## config.mk

```make
export PLATFORM = ihp-sg13g2
export DESIGN_NAME = pipe_ctrl_unit_flat
export DESIGN_NICKNAME = d
export VERILOG_FILES = /design/src/rtl/pipe_ctrl_unit_pkg.sv /design/src/rtl/pipe_ctrl_unit_if.sv /design/src/rtl/pipe_ctrl_unit_decode.sv /design/src/rtl/pipe_ctrl_unit.sv /design/src/flat_wrapper.sv
export SDC_FILE = /design/constraint.sdc
export NUM_CORES = 1
export LEC_CHECK = 0
export BUFFER_PORTS_ARGS = -buffer_cell sg13g2_buf_2
export CORE_MARGIN = 30
export CORE_UTILIZATION = 44
export DETAILED_ROUTE_END_ITERATION = 12
export MAX_ROUTING_LAYER = Metal4
export PLACE_DENSITY = 0.78
export RECOVER_POWER = 50
export SLEW_MARGIN = 20
export SYNTH_ARGS = -nofsm -noshare
export SYNTH_HDL_FRONTEND = slang
export SYNTH_SLANG_ARGS = --single-unit
```

## constraint.sdc

```tcl
create_clock -name clk -period 1.49 [get_ports clk]
set_clock_uncertainty 0.2 [all_clocks]
set_input_delay 0.2235 -clock clk [delete_from_list [all_inputs] [get_ports clk]]
set_output_delay 0.2235 -clock clk [all_outputs]
set_load 0.02 [all_outputs]
```

## src/rtl/pipe_ctrl_unit_pkg.sv

```systemverilog
// Shared widths, opcode patterns, ALU op codes and the stage control bundle for the LEGv8 pipelined control unit.
// CTRL_BYTE_XFER_EN adds the LDURB/STURB opcode patterns and the byte transfer size.
package pipe_ctrl_unit_pkg;

  localparam int unsigned OPCODE_W = 11;
  localparam int unsigned REG_W    = 5;
  localparam int unsigned XFER_W   = 4;

  localparam logic [OPCODE_W-1:0] OP_ADDI = 11'b1001000100?;
  localparam logic [OPCODE_W-1:0] OP_ADDS = 11'b10101011000;
  localparam logic [OPCODE_W-1:0] OP_SUBS = 11'b11101011000;
  localparam logic [OPCODE_W-1:0] OP_LDUR = 11'b11111000010;
  localparam logic [OPCODE_W-1:0] OP_STUR = 11'b11111000000;
  localparam logic [OPCODE_W-1:0] OP_CBZ  = 11'b10110100???;
  localparam logic [OPCODE_W-1:0] OP_B    = 11'b000101?????;
  localparam logic [OPCODE_W-1:0] OP_BL   = 11'b100101?????;
  localparam logic [OPCODE_W-1:0] OP_BLT  = 11'b01010100???;
  localparam logic [OPCODE_W-1:0] OP_BR   = 11'b11010110000;
`ifdef CTRL_BYTE_XFER_EN
  localparam logic [OPCODE_W-1:0] OP_LDURB = 11'b00111000010;
  localparam logic [OPCODE_W-1:0] OP_STURB = 11'b00111000000;
  localparam logic [XFER_W-1:0]   XFER_BYTE = 4'b0001;
`endif

  localparam logic [2:0]        ALUOP_CBZ  = 3'b000;
  localparam logic [2:0]        ALUOP_ADD  = 3'b010;
  localparam logic [2:0]        ALUOP_SUB  = 3'b011;
  localparam logic [XFER_W-1:0] XFER_DWORD = 4'b1000;
  localparam logic [REG_W-1:0]  LINK_REG   = 5'd30;

  typedef enum logic [3:0] {
    I_ILLEGAL, I_ADDI, I_ADDS, I_SUBS, I_LDUR, I_STUR, I_CBZ,
    I_B, I_BL, I_BLT, I_BR, I_LDURB, I_STURB
  } instr_t;

  typedef struct packed {
    logic              alu_src;
    logic              d_type;
    logic [2:0]        aluop;
    logic              update_flags;
    logic              mem_read;
    logic              mem_write;
    logic [XFER_W-1:0] xfer;
    logic              reg_write;
    logic              mem2reg;
    logic              store_pc;
    logic [REG_W-1:0]  rd;
  } ctrl_bundle_t;

  localparam ctrl_bundle_t BUBBLE = '0;

endpackage

```

## src/rtl/pipe_ctrl_unit_if.sv

```systemverilog
// ID-stage instruction fields in, per-stage control and PC/IF steering out.
interface pipe_ctrl_unit_if;
  import pipe_ctrl_unit_pkg::*;

  logic [OPCODE_W-1:0] id_opcode;
  logic [REG_W-1:0]    id_rn;
  logic [REG_W-1:0]    id_rm;
  logic [REG_W-1:0]    id_rt;
  logic                id_is_zero;
  logic                id_is_less;
  logic                id_reg2loc;
  logic                pc_src;
  logic                uncond_br;
  logic                pc_from_reg;
  logic                pc_write;
  logic                ifid_write;
  logic                if_flush;
  ctrl_bundle_t        ex_ctrl;
  ctrl_bundle_t        mem_ctrl;
  ctrl_bundle_t        wb_ctrl;
  logic                ex_illegal;

  modport master (
    output id_opcode, id_rn, id_rm, id_rt, id_is_zero, id_is_less,
    input  id_reg2loc, pc_src, uncond_br, pc_from_reg, pc_write, ifid_write,
           if_flush, ex_ctrl, mem_ctrl, wb_ctrl, ex_illegal
  );

  modport slave (
    input  id_opcode, id_rn, id_rm, id_rt, id_is_zero, id_is_less,
    output id_reg2loc, pc_src, uncond_br, pc_from_reg, pc_write, ifid_write,
           if_flush, ex_ctrl, mem_ctrl, wb_ctrl, ex_illegal
  );
endinterface

```

## src/rtl/pipe_ctrl_unit_decode.sv

```systemverilog
// Combinational ID-stage decode: opcode to control bundle, register-source usage and raw branch requests.
// CTRL_BYTE_XFER_EN enables LDURB/STURB; otherwise they decode as illegal.
module pipe_ctrl_unit_decode
  import pipe_ctrl_unit_pkg::*;
(
  input  logic [OPCODE_W-1:0] opcode_i,
  input  logic [REG_W-1:0]    rt_i,
  input  logic                is_zero_i,
  input  logic                is_less_i,
  output ctrl_bundle_t        ctrl_o,
  output logic                illegal_o,
  output logic                reg2loc_o,
  output logic                use_rn_o,
  output logic                use_rm_o,
  output logic                use_rt_o,
  output logic                is_blt_o,
  output logic                pc_src_o,
  output logic                uncond_br_o,
  output logic                pc_from_reg_o
);

  instr_t cls;

  always_comb begin
    cls = I_ILLEGAL;
    casez (opcode_i)
      OP_ADDI:  cls = I_ADDI;
      OP_ADDS:  cls = I_ADDS;
      OP_SUBS:  cls = I_SUBS;
      OP_LDUR:  cls = I_LDUR;
      OP_STUR:  cls = I_STUR;
      OP_CBZ:   cls = I_CBZ;
      OP_B:     cls = I_B;
      OP_BL:    cls = I_BL;
      OP_BLT:   cls = I_BLT;
      OP_BR:    cls = I_BR;
`ifdef CTRL_BYTE_XFER_EN
      OP_LDURB: cls = I_LDURB;
      OP_STURB: cls = I_STURB;
`endif
      default:  cls = I_ILLEGAL;
    endcase
  end

  always_comb begin
    ctrl_o        = BUBBLE;
    illegal_o     = 1'b0;
    reg2loc_o     = 1'b0;
    use_rn_o      = 1'b0;
    use_rm_o      = 1'b0;
    use_rt_o      = 1'b0;
    is_blt_o      = 1'b0;
    pc_src_o      = 1'b0;
    uncond_br_o   = 1'b0;
    pc_from_reg_o = 1'b0;
    unique case (cls)
      I_ADDI: begin
        ctrl_o.alu_src   = 1'b1;
        ctrl_o.aluop     = ALUOP_ADD;
        ctrl_o.reg_write = 1'b1;
        ctrl_o.rd        = rt_i;
        use_rn_o         = 1'b1;
      end
      I_ADDS, I_SUBS: begin
        ctrl_o.aluop        = (cls == I_SUBS) ? ALUOP_SUB : ALUOP_ADD;
        ctrl_o.update_flags = 1'b1;
        ctrl_o.reg_write    = 1'b1;
        ctrl_o.rd           = rt_i;
        use_rn_o            = 1'b1;
        use_rm_o            = 1'b1;
      end
      I_LDUR, I_LDURB: begin
        ctrl_o.alu_src   = 1'b1;
        ctrl_o.d_type    = 1'b1;
        ctrl_o.aluop     = ALUOP_ADD;
        ctrl_o.mem_read  = 1'b1;
        ctrl_o.xfer      = XFER_DWORD;
        ctrl_o.reg_write = 1'b1;
        ctrl_o.mem2reg   = 1'b1;
        ctrl_o.rd        = rt_i;
        use_rn_o         = 1'b1;
      end
      I_STUR, I_STURB: begin
        ctrl_o.alu_src   = 1'b1;
        ctrl_o.d_type    = 1'b1;
        ctrl_o.aluop     = ALUOP_ADD;
        ctrl_o.mem_write = 1'b1;
        ctrl_o.xfer      = XFER_DWORD;
        ctrl_o.rd        = rt_i;
        reg2loc_o        = 1'b1;
        use_rn_o         = 1'b1;
        use_rt_o         = 1'b1;
      end
      I_CBZ: begin
        ctrl_o.aluop = ALUOP_CBZ;
        ctrl_o.rd    = rt_i;
        reg2loc_o    = 1'b1;
        use_rt_o     = 1'b1;
        pc_src_o     = is_zero_i;
      end
      I_B: begin
        ctrl_o.rd   = rt_i;
        pc_src_o    = 1'b1;
        uncond_br_o = 1'b1;
      end
      I_BL: begin
        ctrl_o.reg_write = 1'b1;
        ctrl_o.store_pc  = 1'b1;
        ctrl_o.rd        = LINK_REG;
        pc_src_o         = 1'b1;
        uncond_br_o      = 1'b1;
      end
      I_BLT: begin
        ctrl_o.rd = rt_i;
        is_blt_o  = 1'b1;
        pc_src_o  = is_less_i;
      end
      I_BR: begin
        ctrl_o.rd     = rt_i;
        use_rm_o      = 1'b1;
        pc_from_reg_o = 1'b1;
      end
      default: illegal_o = 1'b1;
    endcase
`ifdef CTRL_BYTE_XFER_EN
    if (cls == I_LDURB || cls == I_STURB) ctrl_o.xfer = XFER_BYTE;
`endif
  end

endmodule

```

## src/rtl/pipe_ctrl_unit.sv

```systemverilog
// LEGv8 pipelined control: ID/EX, EX/MEM, MEM/WB control registers plus load-use and flag-use hazard stall.
// Build option CTRL_BYTE_XFER_EN (handled in the decoder) adds LDURB/STURB.
module pipe_ctrl_unit
  import pipe_ctrl_unit_pkg::*;
#(
  parameter logic [REG_W-1:0] ZERO_REG = 5'd31
) (
  input  logic            clk,
  input  logic            reset,
  pipe_ctrl_unit_if.slave pif
);

  ctrl_bundle_t dec_ctrl;
  logic         dec_illegal, dec_reg2loc, use_rn, use_rm, use_rt, is_blt;
  logic         br_pc_src, br_uncond, br_from_reg;

  ctrl_bundle_t ex_q, ex_d, mem_q, wb_q;
  logic         ex_ill_q, ex_ill_d;
  logic         rd_hit, load_use, flag_use, stall;

  pipe_ctrl_unit_decode u_decode (
    .opcode_i      (pif.id_opcode),
    .rt_i          (pif.id_rt),
    .is_zero_i     (pif.id_is_zero),
    .is_less_i     (pif.id_is_less),
    .ctrl_o        (dec_ctrl),
    .illegal_o     (dec_illegal),
    .reg2loc_o     (dec_reg2loc),
    .use_rn_o      (use_rn),
    .use_rm_o      (use_rm),
    .use_rt_o      (use_rt),
    .is_blt_o      (is_blt),
    .pc_src_o      (br_pc_src),
    .uncond_br_o   (br_uncond),
    .pc_from_reg_o (br_from_reg)
  );

  always_comb begin
    rd_hit   = (ex_q.rd != ZERO_REG) &&
               ((use_rn && ex_q.rd == pif.id_rn) ||
                (use_rm && ex_q.rd == pif.id_rm) ||
                (use_rt && ex_q.rd == pif.id_rt));
    load_use = ex_q.mem_read && rd_hit;
    flag_use = is_blt && ex_q.update_flags;
    stall    = load_use || flag_use;
    // Illegal opcodes already decode to BUBBLE, so only the stall needs to override here.
    ex_d     = stall ? BUBBLE : dec_ctrl;
    ex_ill_d = dec_illegal && !stall;
  end

  always_ff @(posedge clk) begin
    if (reset) begin
      ex_q     <= BUBBLE;
      mem_q    <= BUBBLE;
      wb_q     <= BUBBLE;
      ex_ill_q <= 1'b0;
    end else begin
      ex_q     <= ex_d;
      mem_q    <= ex_q;
      wb_q     <= mem_q;
      ex_ill_q <= ex_ill_d;
    end
  end

  assign pif.id_reg2loc  = dec_reg2loc;
  assign pif.pc_src      = br_pc_src && !stall;
  assign pif.uncond_br   = br_uncond && !stall;
  assign pif.pc_from_reg = br_from_reg && !stall;
  assign pif.if_flush    = (br_pc_src || br_from_reg) && !stall;
  assign pif.pc_write    = !stall;
  assign pif.ifid_write  = !stall;
  assign pif.ex_ctrl     = ex_q;
  assign pif.mem_ctrl    = mem_q;
  assign pif.wb_ctrl     = wb_q;
  assign pif.ex_illegal  = ex_ill_q;

endmodule

```

## src/flat_wrapper.sv

```systemverilog
// flat-port wrapper written by rule: the top's interface ports become plain ports
module pipe_ctrl_unit_flat import pipe_ctrl_unit_pkg::*;
#(
  parameter logic [REG_W-1:0] ZERO_REG = 5'd31
)
  (clk, reset, pif_id_opcode, pif_id_rn, pif_id_rm, pif_id_rt, pif_id_is_zero, pif_id_is_less, pif_id_reg2loc, pif_pc_src, pif_uncond_br, pif_pc_from_reg, pif_pc_write, pif_ifid_write, pif_if_flush, pif_ex_ctrl, pif_mem_ctrl, pif_wb_ctrl, pif_ex_illegal);
  pipe_ctrl_unit_if pif_i ();
  input  logic clk;
  input  logic reset;
  input wire logic [$bits(pif_i.id_opcode)-1:0] pif_id_opcode;
  input wire logic [$bits(pif_i.id_rn)-1:0] pif_id_rn;
  input wire logic [$bits(pif_i.id_rm)-1:0] pif_id_rm;
  input wire logic [$bits(pif_i.id_rt)-1:0] pif_id_rt;
  input wire logic [$bits(pif_i.id_is_zero)-1:0] pif_id_is_zero;
  input wire logic [$bits(pif_i.id_is_less)-1:0] pif_id_is_less;
  output wire logic [$bits(pif_i.id_reg2loc)-1:0] pif_id_reg2loc;
  output wire logic [$bits(pif_i.pc_src)-1:0] pif_pc_src;
  output wire logic [$bits(pif_i.uncond_br)-1:0] pif_uncond_br;
  output wire logic [$bits(pif_i.pc_from_reg)-1:0] pif_pc_from_reg;
  output wire logic [$bits(pif_i.pc_write)-1:0] pif_pc_write;
  output wire logic [$bits(pif_i.ifid_write)-1:0] pif_ifid_write;
  output wire logic [$bits(pif_i.if_flush)-1:0] pif_if_flush;
  output wire logic [$bits(pif_i.ex_ctrl)-1:0] pif_ex_ctrl;
  output wire logic [$bits(pif_i.mem_ctrl)-1:0] pif_mem_ctrl;
  output wire logic [$bits(pif_i.wb_ctrl)-1:0] pif_wb_ctrl;
  output wire logic [$bits(pif_i.ex_illegal)-1:0] pif_ex_illegal;
  assign pif_i.id_opcode = pif_id_opcode;
  assign pif_i.id_rn = pif_id_rn;
  assign pif_i.id_rm = pif_id_rm;
  assign pif_i.id_rt = pif_id_rt;
  assign pif_i.id_is_zero = pif_id_is_zero;
  assign pif_i.id_is_less = pif_id_is_less;
  assign pif_id_reg2loc = pif_i.id_reg2loc;
  assign pif_pc_src = pif_i.pc_src;
  assign pif_uncond_br = pif_i.uncond_br;
  assign pif_pc_from_reg = pif_i.pc_from_reg;
  assign pif_pc_write = pif_i.pc_write;
  assign pif_ifid_write = pif_i.ifid_write;
  assign pif_if_flush = pif_i.if_flush;
  assign pif_ex_ctrl = pif_i.ex_ctrl;
  assign pif_mem_ctrl = pif_i.mem_ctrl;
  assign pif_wb_ctrl = pif_i.wb_ctrl;
  assign pif_ex_illegal = pif_i.ex_illegal;
  pipe_ctrl_unit #(.ZERO_REG(ZERO_REG)) u_core (.clk(clk), .reset(reset), .pif(pif_i));
endmodule
```

# Word level (Yosys, flattened, before mapping)
# Index checks and enable logic that the tools add are counted.
# totals
out_inout_bits	68
romBits	0
ramBits	0
memories	0
word_cells	106
ff_bits	58
latchBits	0
# classes
mux	20
order_cmp	0
eq_ne	26
n_reduce_logical	29
shifts	0
bitwise_logic	0
div_mod_pow	0
n_addsub	0
mul	0
# ops
operator	n
== test 11 bit (second input constant)	5
case mux 4 bit (10 select lines)	1
== test 4 bit (second input constant)	5
== test 4 x 3 -> 1 bit (second input constant)	4
== test 5 bit	3
2-to-1 mux 1 bit	15
OR reduction 12 bit	1
logical AND 1 bit	11
OR reduction 11 bit	1
== test 10 bit (second input constant)	1
case mux 5 bit (2 select lines)	1
OR reduction 2 bit	5
== test 4 x 2 -> 1 bit (second input constant)	2
== test 8 x 7 -> 1 bit (second input constant)	1
== test 8 bit (second input constant)	1
OR reduction 7 bit	1
== test 6 x 3 -> 1 bit (second input constant)	1
== test 6 bit (second input constant)	1
OR reduction 3 bit	2
OR reduction 6 bit	1
!= test 5 bit (second input constant)	1
OR reduction 5 bit	1
== test 4 x 1 -> 1 bit (second input constant)	1
logical OR 1 bit	4
5 further kinds	5

# Longest topological paths before layout
# depth
ltp_word	13
ltp_mapped	9
ltp_nobuf	6

# By module
# From an unflattened synthesis, not the netlist that was laid out.
# hier_totals
cells_unflattened	261
area_unflattened_um2	4951.5
# by_module_without_submodules
module	area_each_um2	seq_area_each_um2	n_inst	cells_per_inst
pipe_ctrl_unit	4314.6	2988.3	1	192
pipe_ctrl_unit_decode	636.9	0.0	1	69

# Least setup slack after synthesis
# Ideal clock, no wire load.
# synth_timing
path_type	in2out
from	input port pif_id_opcode[9]
to	output port pif_pc_write
arrival_ps	1353
path_buffers	3
slack_ps	-286
cell_stages	9
t_required_ps	1067
path_cell_list	buf_8 -> nor2b_1 -> nand4_1 -> a21oi_1 -> nand4_1 -> a21oi_2 -> buf_8 -> nor2_1 -> buf_1
# synth_via
word_cells_on_any_way	38
# synth_lines
item	line	text
start: declaration	flat_wrapper.sv:10	input wire logic [$bits(pif_i.id_opcode)-1:0] pif_id_opcode;
== test 11 bit, or another cell as far along	pipe_ctrl_unit_decode.sv:26	casez (opcode_i)
case mux 4 bit (10 select lines) *	pipe_ctrl_unit_decode.sv:26	
== test 4 x 3 -> 1 bit or == test 4 bit (tied branches)	--	
OR reduction 3 bit (no line) *	--	
2-to-1 mux 1 bit *	--	
via pif_id_reg2loc	flat_wrapper.sv:16	output wire logic [$bits(pif_i.id_reg2loc)-1:0] pif_id_reg2loc;
logical AND 1 bit *	pipe_ctrl_unit.sv:42	(use_rt && ex_q.rd == pif.id_rt));
logical OR 1 bit *	pipe_ctrl_unit.sv:41	(use_rm && ex_q.rd == pif.id_rm) ||
logical AND 1 bit *	pipe_ctrl_unit.sv:39	rd_hit = (ex_q.rd != ZERO_REG) &&
logical AND 1 bit *	pipe_ctrl_unit.sv:43	load_use = ex_q.mem_read && rd_hit;
logical OR 1 bit *	pipe_ctrl_unit.sv:45	stall = load_use || flag_use;
zero test 1 bit *	pipe_ctrl_unit.sv:70	assign pif.pc_write = !stall;
end: declaration	flat_wrapper.sv:20	output wire logic [$bits(pif_i.pc_write)-1:0] pif_pc_write;
# Mark *: on every way through the listed nets, which the timed path passes. The rest lies on a longest branch.

# Final worst setup path
# layout_timing
from	register u_core.ex_q (netlist bit u_core.pif.ex_ctrl[4])
to	output port pif_ifid_write
# layout_via
elab_chain_cells	8
word_cells_on_any_way	13
# layout_lines
item	line	text
start: declaration	pipe_ctrl_unit.sv:17	ctrl_bundle_t ex_q, ex_d, mem_q, wb_q;
start signal: assignment	pipe_ctrl_unit.sv:53	ex_q <= BUBBLE;
start signal: assignment	pipe_ctrl_unit.sv:58	ex_q <= ex_d;
== test 5 bit (on tied branches)	pipe_ctrl_unit.sv:40, pipe_ctrl_unit.sv:41	
logical AND 1 bit (on tied branches)	pipe_ctrl_unit.sv:40, pipe_ctrl_unit.sv:41	
logical OR 1 bit	pipe_ctrl_unit.sv:40	((use_rn && ex_q.rd == pif.id_rn) ||
logical OR 1 bit	pipe_ctrl_unit.sv:41	
logical AND 1 bit *	pipe_ctrl_unit.sv:39	
logical AND 1 bit *	pipe_ctrl_unit.sv:43	
logical OR 1 bit *	pipe_ctrl_unit.sv:45	
zero test 1 bit *	pipe_ctrl_unit.sv:71	assign pif.ifid_write = !stall;
end: declaration	flat_wrapper.sv:21	output wire logic [$bits(pif_i.ifid_write)-1:0] pif_ifid_write;
# Every way passes the cells marked *; elsewhere a longest branch is shown, timed or not.

==> flow_summary_export.csv <==
group,metric,value,unit
worst_setup_path,cp-start-kind,"flip-flop",
pwr,p_comb_share,6.9,%
logic_synthesis,synth_compound_area_share,4.59,%
floorplanning,fp.coreArea,0.00836,mm^2
sta,setup_viol,15,
place,place_congestion,0.703,
cells_and_area,antenna_cells,0,
place,placed_cell_area,0.00510,mm^2
logic_synthesis,netlist_top_cells_count,"dfrbpq_1, nor2b_1, buf_1, nor3_1, o21ai_1",
sta,max_freq,578,MHz
run_status,violations,"setup timing",
cells_and_area,nFillCells,442,
worst_setup_path,cp_max_fo,5,
logic_synthesis,synth_top_flop_cell,"dfrbpq_1",
logic_synthesis,ys_ff_latch,43,
pwr,peakVddDrop,2.95,mV
floorplanning,start_util,44.9,%
logic_synthesis,synth-simple-area-share,25.7,%
pwr,power.leakage,209,nW
floorplanning,dieHeight,152,um
flow_run,max_cap_viol_count,0,
worst_setup_path,cp-end-kind,"output port",
logic_synthesis,synth.distinct_cells,33,
logic_synthesis,ys_top_cells_by_area,"dfrbpq_1, nor2b_1, buf_1",
sta,drv_fanout,0,
cts,cts.sinks,43,
detailed_routing,initialDrtViolationCount,61,
worst_setup_path,crit_arrival,1310,ps
global_routing,grt_pass1_vias,1855,
sta,worst_pin_slew,310,ps
detailed_routing,drc_errors,0,
global_routing,grt_util_all_layers,7.25,%
cells_and_area,multi_input_area,0.00144,mm^2
cts,numCtsBuffers,9,
cells_and_area,post-route-cell-area,0.00547,mm^2
logic_synthesis,yosysSeqAreaShare,56.1,%
floorplanning,ios,98,
worst_setup_path,r2r_cells,9,
logic_synthesis,yosysMostFrequentCell,"dfrbpq_1",
logic_synthesis,syn_area_per_cell,18.3,um^2
floorplanning,tap-cell-count,0,
place,port_buffers,85,
global_routing,grt_max_degree,9,
floorplanning,core.rowCount,24,
logic_synthesis,synth_cells,205,
cells_and_area,areaGrowthSynthToFinish,45.6,%
place,dpl.hpwl,7.76,mm
logic_synthesis,synth_top_area_share,56.1,%
cells_and_area,drive_above_1_share,23.7,%
logic_synthesis,syn_area,0.00376,mm^2
cts,cts_tree,"done",
logic_synthesis,ys.warnings.count,1,
pwr,p_int,1.86,mW
floorplanning,die-width,152,um
logic_synthesis,synth-xor-area-share,5.79,%
detailed_routing,via_count,1756,
global_routing,antenna_found_initial,0,
cts,clk_pin_slew,40,ps
sta,hold_violations,0,
pwr,powerDensity,400,mW/mm^2
floorplanning,fp.dieArea,0.0232,mm^2
sta,layout_setup_ws,-239,ps
global_routing,grt-ovfl-total,0,
cts,htreeDepth,3,
detailed_routing,wire_per_inst,23.0,um
worst_hold_path,holdPathStages,3,
pwr,p_sw,329,uW
detailed_routing,via_per_inst,4.43,
logic_synthesis,synth_top_area_cell,"dfrbpq_1",
cts,clkLatencyLatePin,220,ps
detailed_routing,drt_wl_total,9.11,mm
pwr,swShare,15.0,%
sta,finalCritPeriodShare,116,%
pwr,power.total,2.19,mW
cells_and_area,fin_nets,423,
cts,clock-root-buffer,"buf_4",
sta,relSlewSlack,87.6,%
global_routing,grt_pass1_wl,13.0,mm
cells_and_area,seq_area,0.00211,mm^2
pwr,power.sequential.fraction,71.5,%
logic_synthesis,synth_comb_area_leader,"simple AND/OR/NAND/NOR gates",
sta,maxSlewViolCount,0,
cts,clock_path_buffers,2,
sta,rsz0062_at_grt,"yes",
sta,fin_crit,1730,ps
detailed_routing,dr.pass1.iters,4,
logic_synthesis,synthMuxAreaShare,0,%
run_status,status,"complete, but fails checks",
pwr,p_clk_share,21.6,%
detailed_routing,ant_nets,0,
worst_hold_path,hp-class,"primary input to flip-flop",
worst_setup_path,crit_type,"flip-flop to output port",
worst_setup_path,crit_required,1070,ps
## flip-flops by register name, indices dropped and copies added (netlist names)
register,cells
u_core.pif.wb_ctrl,14
u_core.pif.ex_ctrl,14
u_core.pif.mem_ctrl,14
u_core.pif.ex_illegal,1
## cell families (layout without fill, tap and decap cells)
family,Yosys count,count (layout)
xor gates and xnor gates,15,15
AOI/OAI and AO/OA,17,17
other,2,55
and+or+nand+nor,96,96
buffers and inverters,32,170
DFF,43,43
## layout by cell type (no fill, tap or decap), types with 7 or more instances in the layout
cell / synthesis / routed
nor3_2: 5 / 14
tiehi: 1 / 43
buf_4: 1 / 11
buf_2: 1 / 48
nor2b_1: 30 / 30
tielo: 1 / 12
buf_1: 22 / 92
o21ai_1: 10 / 10
xor2_1: 8 / 8
buf_8: 3 / 7
dfrbpq_1: 43 / 39
xnor2_1: 7 / 7
inv_1: 5 / 10
## final cells by class
cell class,instances,share of cell area [%]
clock inverter,5,0.497
inverter,5,0.497
tie,55,7.29
sequential,43,38.6
multi-input combinational,128,26.4
timing repair buffer,151,24.3
clock buffer,9,2.39
## final timing paths
| check | from | to | slack, ps |
|---|---|---|---|
| setup / recovery | u_core.pif.ex_ctrl[4] | pif_ifid_write | -240 |
| setup reg to reg | u_core.pif.ex_ctrl[2] | u_core.pif.ex_ctrl[1] | -50 |
| hold reg to reg | u_core.pif.ex_ctrl[15] | u_core.pif.mem_ctrl[15] | 70 |
| hold / removal | pif_id_opcode[1] | u_core.pif.ex_ctrl[12] | 40 |
## repair_timing
item / in CTS / in global routing
pin swaps: 8 / 6
endpoints found under the setup margin: 16 / 19
setup buffers: 9 / 0
hold buffers: 2 / 0
hold endpoints to repair: 5 / 0
gates resized for setup: 10 / 18
## worst max-delay path, stage by stage, from the launching register on
cell and delay, ps:
dfrbpq_2 200, buf_8 80, xor2_1 110, nor3_2 110, nand3_1 110, a21o_1 140, a21oi_2 140, nor2_2 100
buf_8 100
## through the flow
step	utilization [%]	std cells	hold WS (ps)	setup TNS [ps]	worst slack, ps
after detailed placement	61.0	372	59.5	-2280	-157
after global placement	61.0	372	59.0	-1640	-111
final	65.5	396	36.9	-1440	-239
after global routing	65.5	396	28.9	-3350	-325
after floorplan	-	258	84.2	-566	-183
after CTS	64.8	397	25.4	-1960	-247
## routing by layer
layer / wire [um] / GRT usage, %
Metal2: 5120 / 12.8
Metal3: 3940 / 8.56
Metal4: 51 / 0
Metal5: 0 / -
## power by group through the flow
stage | combinational, mW | clock, mW | sequential [mW]
floorplan | 0.0794 | 0 | 1.59
global placement | 0.133 | 0 | 1.58
detailed placement | 0.135 | 0 | 1.58
CTS | 0.141 | 0.495 | 1.56
global route | 0.167 | 0.536 | 1.56
finish | 0.152 | 0.472 | 1.56
Power figures use the tool's default switching activity.
